<file path="config.mk">
export PLATFORM = asap7
export DESIGN_NAME = barramento
export DESIGN_NICKNAME = d
export VERILOG_FILES = /design/src/rtl/barramento_pkg.sv /design/src/rtl/barramento_arbiter.sv /design/src/rtl/barramento.sv
export SDC_FILE = /design/constraint.sdc
export NUM_CORES = 1
export LEC_CHECK = 0
export BUFFER_PORTS_ARGS = -buffer_cell BUFx2_ASAP7_75t_R
export CAP_MARGIN = 20
export CORE_AREA = 1 1 11.4 9.6
export CORNER = BC
export CTS_CLUSTER_SIZE = 12
export DETAILED_ROUTE_END_ITERATION = 16
export DIE_AREA = 0 0 12.4 10.6
export PLACE_DENSITY_LB_ADDON = 0.08
export SLEW_MARGIN = 10
export SYNTH_ARGS = -nofsm -noshare
export SYNTH_HDL_FRONTEND = slang
export SYNTH_SLANG_ARGS = --single-unit
</file>
<file path="constraint.sdc">
# times in ps, capacitances in fF
create_clock -name clk -period 170 [get_ports clk]
set_input_delay 25.5 -clock clk [delete_from_list [all_inputs] [get_ports clk]]
set_output_delay 25.5 -clock clk [all_outputs]
set_load 2 [all_outputs]
</file>
<file path="src/rtl/barramento_pkg.sv">
// Shared constants for the barramento six-port data bus.
package barramento_pkg;

    localparam int N_SOURCES       = 4;
    localparam int N_SINKS         = 2;
    localparam int CTRL_RD_BIT     = 0;
    localparam int CTRL_WR_BIT     = 1;
    localparam int LARGURA_DEFAULT = 16;

endpackage

</file>
<file path="src/rtl/barramento_arbiter.sv">
// Fixed-priority arbiter for the bus sources: the lowest-index write request wins.
module barramento_arbiter
    import barramento_pkg::*;
(
    input  logic [N_SOURCES-1:0] req,
    output logic [N_SOURCES-1:0] grant,
    output logic                 valid,
    output logic                 multi
);

    always_comb begin
        logic found;
        grant = '0;
        found = 1'b0;
        for (int i = 0; i < N_SOURCES; i++) begin
            if (req[i] && !found) begin
                grant[i] = 1'b1;
                found    = 1'b1;
            end
        end
    end

    assign valid = |req;
    // Any request left over after removing the winner means two or more writers.
    assign multi = |(req & ~grant);

endmodule

</file>
<file path="src/rtl/barramento.sv">
// Six-port shared bus: sources 0-3 drive, sinks 4-5 capture on a one-cycle registered path.
// Optional collision flag when BARRAMENTO_COLLISION_EN is defined.
// There is no handshake: ctrl words are level-sampled at every rising clk edge;
// a source requests with ctrl[1], a sink captures with ctrl[0].
module barramento
    import barramento_pkg::*;
#(
    parameter int Largura_barramento = LARGURA_DEFAULT
) (
    input  logic                          clk,
    input  logic                          rst_n,
    input  logic [Largura_barramento-1:0] io_0,
    input  logic [Largura_barramento-1:0] io_1,
    input  logic [Largura_barramento-1:0] io_2,
    input  logic [Largura_barramento-1:0] io_3,
    output logic [Largura_barramento-1:0] io_4,
    output logic [Largura_barramento-1:0] io_5,
    input  logic [1:0]                    ctrl_0,
    input  logic [1:0]                    ctrl_1,
    input  logic [1:0]                    ctrl_2,
    input  logic [1:0]                    ctrl_3,
    input  logic [1:0]                    ctrl_4,
    input  logic [1:0]                    ctrl_5
`ifdef BARRAMENTO_COLLISION_EN
    ,
    output logic                          collision
`endif
);

    logic [Largura_barramento-1:0] src [N_SOURCES];
    logic [N_SOURCES-1:0]          req;
    logic [N_SOURCES-1:0]          grant;
    logic                          bus_valid;
    logic                          multi;
    logic [Largura_barramento-1:0] bus_data;
    logic                          unused_ctrl;

    assign src[0] = io_0;
    assign src[1] = io_1;
    assign src[2] = io_2;
    assign src[3] = io_3;

    assign req = {ctrl_3[CTRL_WR_BIT], ctrl_2[CTRL_WR_BIT],
                  ctrl_1[CTRL_WR_BIT], ctrl_0[CTRL_WR_BIT]};

    // Direction bits that do not match a port's class are ignored.
`ifdef BARRAMENTO_COLLISION_EN
    assign unused_ctrl = ^{ctrl_0[CTRL_RD_BIT], ctrl_1[CTRL_RD_BIT], ctrl_2[CTRL_RD_BIT],
                           ctrl_3[CTRL_RD_BIT], ctrl_4[CTRL_WR_BIT], ctrl_5[CTRL_WR_BIT]};
`else
    assign unused_ctrl = ^{ctrl_0[CTRL_RD_BIT], ctrl_1[CTRL_RD_BIT], ctrl_2[CTRL_RD_BIT],
                           ctrl_3[CTRL_RD_BIT], ctrl_4[CTRL_WR_BIT], ctrl_5[CTRL_WR_BIT],
                           multi};
`endif

    barramento_arbiter u_arbiter (
        .req   (req),
        .grant (grant),
        .valid (bus_valid),
        .multi (multi)
    );

    // Grant is one-hot, so OR-ing the gated sources selects exactly the winner.
    always_comb begin
        bus_data = '0;
        for (int i = 0; i < N_SOURCES; i++) begin
            if (grant[i]) begin
                bus_data = bus_data | src[i];
            end
        end
    end

    always_ff @(posedge clk or negedge rst_n) begin
        if (!rst_n) begin
            io_4 <= '0;
            io_5 <= '0;
        end else begin
            if (bus_valid && ctrl_4[CTRL_RD_BIT]) begin
                io_4 <= bus_data;
            end
            if (bus_valid && ctrl_5[CTRL_RD_BIT]) begin
                io_5 <= bus_data;
            end
        end
    end

`ifdef BARRAMENTO_COLLISION_EN
    always_ff @(posedge clk or negedge rst_n) begin
        if (!rst_n) begin
            collision <= 1'b0;
        end else begin
            collision <= multi;
        end
    end
`endif

endmodule

</file>
Word level (Yosys, flattened, before mapping). Cells that the tools add are included.

Flip-flop bits (word level): 32. Input bits: 78.

Mux-type cells: 10. Bitwise operators: 3. Reduce and logical (&&, ||, !) cells: 9.

Operator list (count): 16-bit 2-to-1 mux (4); 16-bit OR (3); 1-bit 2-to-1 mux (6); 1-bit logical AND (5); 4-bit OR reduction (1); 1-bit logical NOT (3).

Logic depth before layout (Yosys ltp). Gate-level depths: netlist of the first run.

Word-level depth: 11. Gate-level depth with buffers: 7. Mapped depth without buffers: 4.

By module. From an unflattened synthesis of the first run, not the netlist that was laid out.

Cells, all modules: 184. Area, all modules: 26.113 um^2.

Modules (own cells, without submodules): barramento (instances 1, cells each 173, area each 25.150 um^2, seq. area each 12.131 um^2); barramento_arbiter (instances 1, cells each 11, area each 0.962 um^2, seq. area each 0.000 um^2).

Worst setup path before layout of the first run. Ideal clock, no wire load.

Path type: input-to-reg. From: in ctrl_2[1]. To: reg io_4[10]. Setup time: 15.4 ps. Arrival time: 139.2 ps. Required time: 154.6 ps. Setup slack: 15.4 ps. Stages on the path: 6. Path through: BUFx2 -> OR4x2 -> NAND2x2 -> BUFx6f -> AOI21x1 -> AOI22x1.

Cells in the longest elaborated chain, start to end: 6. Elaborated cells between the ends (all ways): 11. Classes of those cells: mux (5); bitwise (1); reduce/logical (5).

RTL lines: start: declaration (line barramento.sv:20) `input logic [1:0] ctrl_2,`; 1-bit logical AND (line barramento_arbiter.sv:16) `if (req[i] && !found) begin`; 1-bit 2-to-1 mux (line barramento_arbiter.sv:16); 1-bit logical NOT (line barramento_arbiter.sv:16); 1-bit logical AND (line barramento_arbiter.sv:16); 1-bit 2-to-1 mux (line barramento_arbiter.sv:16); 16-bit 2-to-1 mux (line barramento.sv:67) `if (grant[i]) begin`; end signal: assignment (line barramento.sv:79) `io_4 <= bus_data;`; end: declaration (line barramento.sv:16) `output logic [Largura_barramento-1:0] io_4,`.

Several ways; a longest one is shown, not always the timed one. A chain may end at the register's enable or synchronous reset.

Final worst setup path of the first run.
From: reg io_5[1]. To: out io_5[1].

RTL lines: start: declaration (line barramento.sv:17) `output logic [Largura_barramento-1:0] io_5,`; start signal: assignment (line barramento.sv:82) `io_5 <= bus_data;`.

No word-level cell between the ends.

==> flow_summary.ini, run 1 <==
[clock_network]
clk_latency_ps = 37
hold_buffers = 0
clockBufferDepth = 2
clock-sinks = 32
htreeDepth = 2
cts_tree = built
root_buffer = BUFx2
cts_setup_buffers = 0
path_clk_slew_ps = 23
cts_resized = 0
cts_made_buffers = 5

[drt]
vias = 2570
drt_iter0_drc = 13
wire_per_inst_um = 1.94
drc = 0
antenna_left = 0
routed_wl_um = 780
first_pass_iters = 2
via_per_inst = 6.39

[placed_design]
pre_cts_slack_ps = 12.0
dp.cells = 394
place_area_um2 = 40.0
gp_congestion = 0.534
port_buffers = 103
place_hpwl_um = 606

[sta]
slew_viol_final = 0
setup_viol_count_final = 0
finalHoldViolations = 0
setup_tns_ps = 0
relSlewSlack_pct = 64.6
fmax_ghz = 7.30
layout_setup_ws_ps = 33.0
post-route-period-util_pct = 80.6
tightest_slew_ps = 113
skew_ps = 0
grt_setup_unrepaired = false
finalHoldWorstSlack_ps = 1.65
finalCriticalPeriod_ps = 137

[critical_path]
critPathTopFamily = flip-flops
path_class = flop to output pin
crit_path_max_fanout = 2
crit_chain = INVx1 -> BUFx2
slowest_delay_ps = 48
worstSetupStartpointType = flop
critical-path-slowest-cell = DFFASRHQNx1
required_ps = 145
worstPathArrival_ps = 111
end_kind = output pin
crit_buf_inv = 2

[synthesis]
netlist_area_um2 = 29.6
yosys.area.top_type = DFFASRHQNx1
avgSynthCellArea_um2 = 0.146
yosysWarningCount = 1
synth-seq-cells = 32
ys_types = 17
synth_top_area_share_pct = 41.0
synthTopCellsByArea = DFFASRHQNx1 (41%), AOI22x1 (16%), AOI21x1 (13%)
netlist_instances = 202
ys_seq_area_share_pct = 41.0

[floorplan]
fp.dieH_um = 10.6
initial_core_util_pct = 34.1
rows = 31
ios = 110
die_x_um = 12.4
dieArea_um2 = 131
core_um2 = 86.8

[finish]
utilization_pct = 46.9
multiInputGateArea_um2 = 14.0
regArea_um2 = 12.1
num-fill-cells = 499
stdcell_count = 402
n_antenna_cell = 0
fin_area_um2 = 40.7
synthToLayoutAreaGrowth_pct = 37.7
nets = 417
layout-drive-gt1-share_pct = 38.2

[global_routing]
grt_use_total_pct = 7.40
grt_pass1_vias = 2539
grt_pass1_wl_mm = 1.21
grt_max_degree = 33
overflow = 0

[power]
finalPower_mw = 0.769
p_per_area_mw_per_mm2 = 18900
vdd_drop_max_mv = 4.72
p_leak_nw = 18.0

[status]
run_status = finished clean

[min_path]
hp-class = input port to asynchronous set/reset pin

[flow_run]
drv_cap = 0
-- cells by family after synthesis --
| logic type | synth area share [%] |
|---|---|
| flops | 41.0 |
| other cells | 0.148 |
| compound gates | 41.0 |
| buf+inv | 11.3 |
| simple gates | 6.46 |
-- where the power goes --
| part | internal, mW | switching [mW] | total, mW |
|---|---|---|---|
| registers | 0.292 | 0.0291 | 0.321 |
| clock network | 0.0808 | 0.0941 | 0.175 |
| logic | 0.123 | 0.150 | 0.273 |
-- cell usage after synthesis --
cell type / n
TIEHIx1: 1
AO21x1: 16
NAND2x2: 2
AOI22x1: 32
BUFx4f: 2
INVx2: 1
AOI21x1: 32
BUFx3: 6
AND4x1: 1
BUFx2: 6
BUFx6f: 4
DFFASRHQNx1: 32
INVx3: 1
OAI22x1: 16
OR4x2: 1
AND3x1: 16
INVx1: 33
-- cell usage in the layout (no fill, tap or decap) --
cell / n
AOI22x1: 32
BUFx3: 8
AO21x1: 16
INVx2: 1
OR4x2: 1
INVx1: 33
AND3x1: 16
INVx3: 1
DFFASRHQNx1: 32
AND4x1: 1
TIEHIx1: 32
BUFx6f: 6
BUFx2: 110
BUFx8: 1
NAND2x2: 2
OAI22x1: 16
AOI21x1: 32
-- sequential cells by signal (all words and copies together) (netlist names) --
name  count
io_4     16
io_5     16
-- metal layers --
| metal | part of all wire, % | GRT usage, % | wire length, um | vias to the layer above |
|---|---|---|---|---|
| M3 | 42 | 13.0 | 325 | 186 |
| M2 | 40 | 16.5 | 314 | 1356 |
| M1 | - | - | - | 957 |
| M6 | 0 | 0 | 0 | 0 |
| M4 | 9.6 | 3.17 | 75 | 71 |
| M5 | 8.2 | 3.94 | 64 | 0 |
| M7 | 0 | 0 | 0 | - |
-- path summary, 6_finish.rpt --
check                      slack (ps)       end     start  depth (start not counted)
setup / recovery                   33   io_5[1]   io_5[1]                          2
hold / removal                      2   io_5[8]     rst_n                          1
setup reg to reg                   95  io_5[12]  io_5[12]                          1
hold reg to reg                    38   io_5[2]   io_5[2]                          1
max in group asynchronous         141   io_5[4]     rst_n                          1
min in group clk                    3   io_4[0]   io_3[0]                          3
-- cell type report --
cell class,instances,share of cell area (%)
Clock buffer,8,1.68
Inverter,35,3.87
Tie cell,32,3.44
Tap cell,62,4.44
Multi-Input combinational cell,116,34.5
Timing Repair Buffer,117,22.3
Sequential cell,32,29.8
No activity file was read; power rests on OpenSTA's default activity.
==> inputs of run 2 (changes only) <==
- clock period: 170 -> 140 ps (I/O delays scaled with it)
==> run 2 against run 1 <==
First-iteration DRC count is 150% higher; wire length is 6.2% higher; non-clock buffer count is 65 higher; total power is 34% higher; clock skew stayed put; clock-buffer cell count is 2 lower; critical path depth stayed put; via count is 8.9% higher; hold slack worse by 0.78 ps; flip-flop and latch count stayed put; critical path type unchanged; critical endpoint is now io_5[5]; highest routed layer unchanged.
==> flow_summary.ini, run 2 (synthesis gave the netlist of run 1 again) <==
[global_routing]
m3_usage_pct = 14.3
grt_util_m2_pct = 18.2
grt_use_total_pct = 7.98
grt_max_degree = 33
m4_usage_pct = 3.41
grt_pass1_vias = 2839
grt-busiest-layer = M2
overflow = 0
grt_pass1_wl_mm = 1.32

[sta]
post-route-period-util_pct = 96.6
fmax_ghz = 7.40
grt_setup_unrepaired = true
setup_viol_count_final = 0
relSlewSlack_pct = 65.2
finalCriticalPeriod_ps = 135
finalHoldWorstSlack_ps = 0.873
slew_viol_final = 0
skew_ps = 0
finalHoldViolations = 0
tightest_slew_ps = 111
layout_setup_ws_ps = 4.79

[placed_design]
port_buffers = 103
place_area_um2 = 41.1
pre_cts_slack_ps = -9.68
gp_congestion = 0.550
place_hpwl_um = 625

[critical_path]
path_class = flop to output pin
worstSetupStartpointType = flop
critPathTopFamily = flip-flops
crit_chain = INVx1 -> BUFx3
reg2reg_setup_slack_ps = 42
end_kind = output pin
slowest_delay_ps = 49
critical-path-slowest-cell = DFFASRHQNx1
required_ps = 119
crit_buf_inv = 2
worstPathArrival_ps = 114
crit_path_max_fanout = 2

[finish]
final_common_cell = BUFx2
n_antenna_cell = 0
layout-drive-gt1-share_pct = 48.1
top_regs = io_4: 16 flops, io_5: 16 flops
synthToLayoutAreaGrowth_pct = 55.0
fin_area_um2 = 45.8
regArea_um2 = 12.1
layout_common_cells = BUFx2 (153), INVx1 (33)
num-fill-cells = 539
utilization_pct = 52.8
nets = 482
multiInputGateArea_um2 = 14.0

[drt]
wire_per_inst_um = 1.77
first_pass_iters = 2
via_per_inst = 5.99
vias = 2798
routed_wl_um = 828
drt_iter0_drc = 32
drc = 0
antenna_left = 0

[power]
p_per_area_mw_per_mm2 = 22400
p_leak_nw = 21.6
vdd_drop_max_mv = 5.87

[floorplan]
initial_core_util_pct = 34.1
fp.dieH_um = 10.6
rows = 31
ios = 110
die_x_um = 12.4
dieArea_um2 = 131
core_um2 = 86.8

[clock_network]
root_buffer = BUFx2
clock-sinks = 32
cts_made_buffers = 5
clk_latency_ps = 38
clockBufferDepth = 2
cts_tree = built
path_clk_slew_ps = 27
htreeDepth = 2

[flow_run]
drv_cap = 0

[status]
run_status = finished clean

[min_path]
hp-class = input port to flop
==> run 2: changes by cell type in the layout (fill, tap and decap cells not counted) <==
cell	delta
INVx3	+1
BUFx12	+1
BUFx2	+43
BUFx3	+20
INVx4	+1
BUFx8	-1
==> run 2: repair_timing <==
action / in CTS / in global routing
hold buffers: 45 / 1
gates resized for setup: 0 / 1
endpoints found under the hold margin: 40 / 2
setup buffers: 0 / 7
endpoints found under the setup margin: 0 / 8
==> run 2: per-stage QoR <==
stage	total power [mW]	instances	setup TNS, ps
after floorplan	0.606	233	-119
after global placement	0.744	406	-217
after detailed placement	0.745	406	-251
after CTS	1.02	459	0
after global routing	1.07	467	-0.336
final	1.03	467	0
==> run 2: worst min-delay path, stage by stage <==
cell and delay (ps):
BUFx2 11, OAI22x1 12, AOI22x1 9
==> run 2: final cells by class <==
cell class	count	area share, %
tie cells	32	3.05
multi-input cells	116	30.6
repair buffers	182	30.8
clock buffers	6	1.30
well taps	62	3.95
clock inverters	2	0.350
inverters	35	3.44
flip-flops and latches	32	26.5
==> run 2: metal layers <==
layer	wire, um	up-vias	share of wire, %
M7	0	-	0
M6	0	0	0
M5	63	0	7.6
M4	94	71	11
M3	355	178	43
M2	314	1462	38
M1	-	1087	-
==> run 2: power by group <==
group	leakage [nW]	internal, mW	switching (mW)	total [mW]
Sequential	3.93	0.354	0.0340	0.388
Clock	0.560	0.105	0.132	0.237
Combinational	17.1	0.201	0.201	0.402
Total	21.6	0.660	0.367	1.03
==> run 2: final timing paths <==
path | startpoint | end | cells past startpoint
min | io_0[12] | io_5[12] | 3
max in group asynchronous | rst_n | io_4[15] | 2
min in group asynchronous | rst_n | io_5[2] | 2
max reg2reg | io_4[13] | io_4[13] | 3
max | io_5[5] | io_5[5] | 2
min reg2reg | io_5[9] | io_5[9] | 1
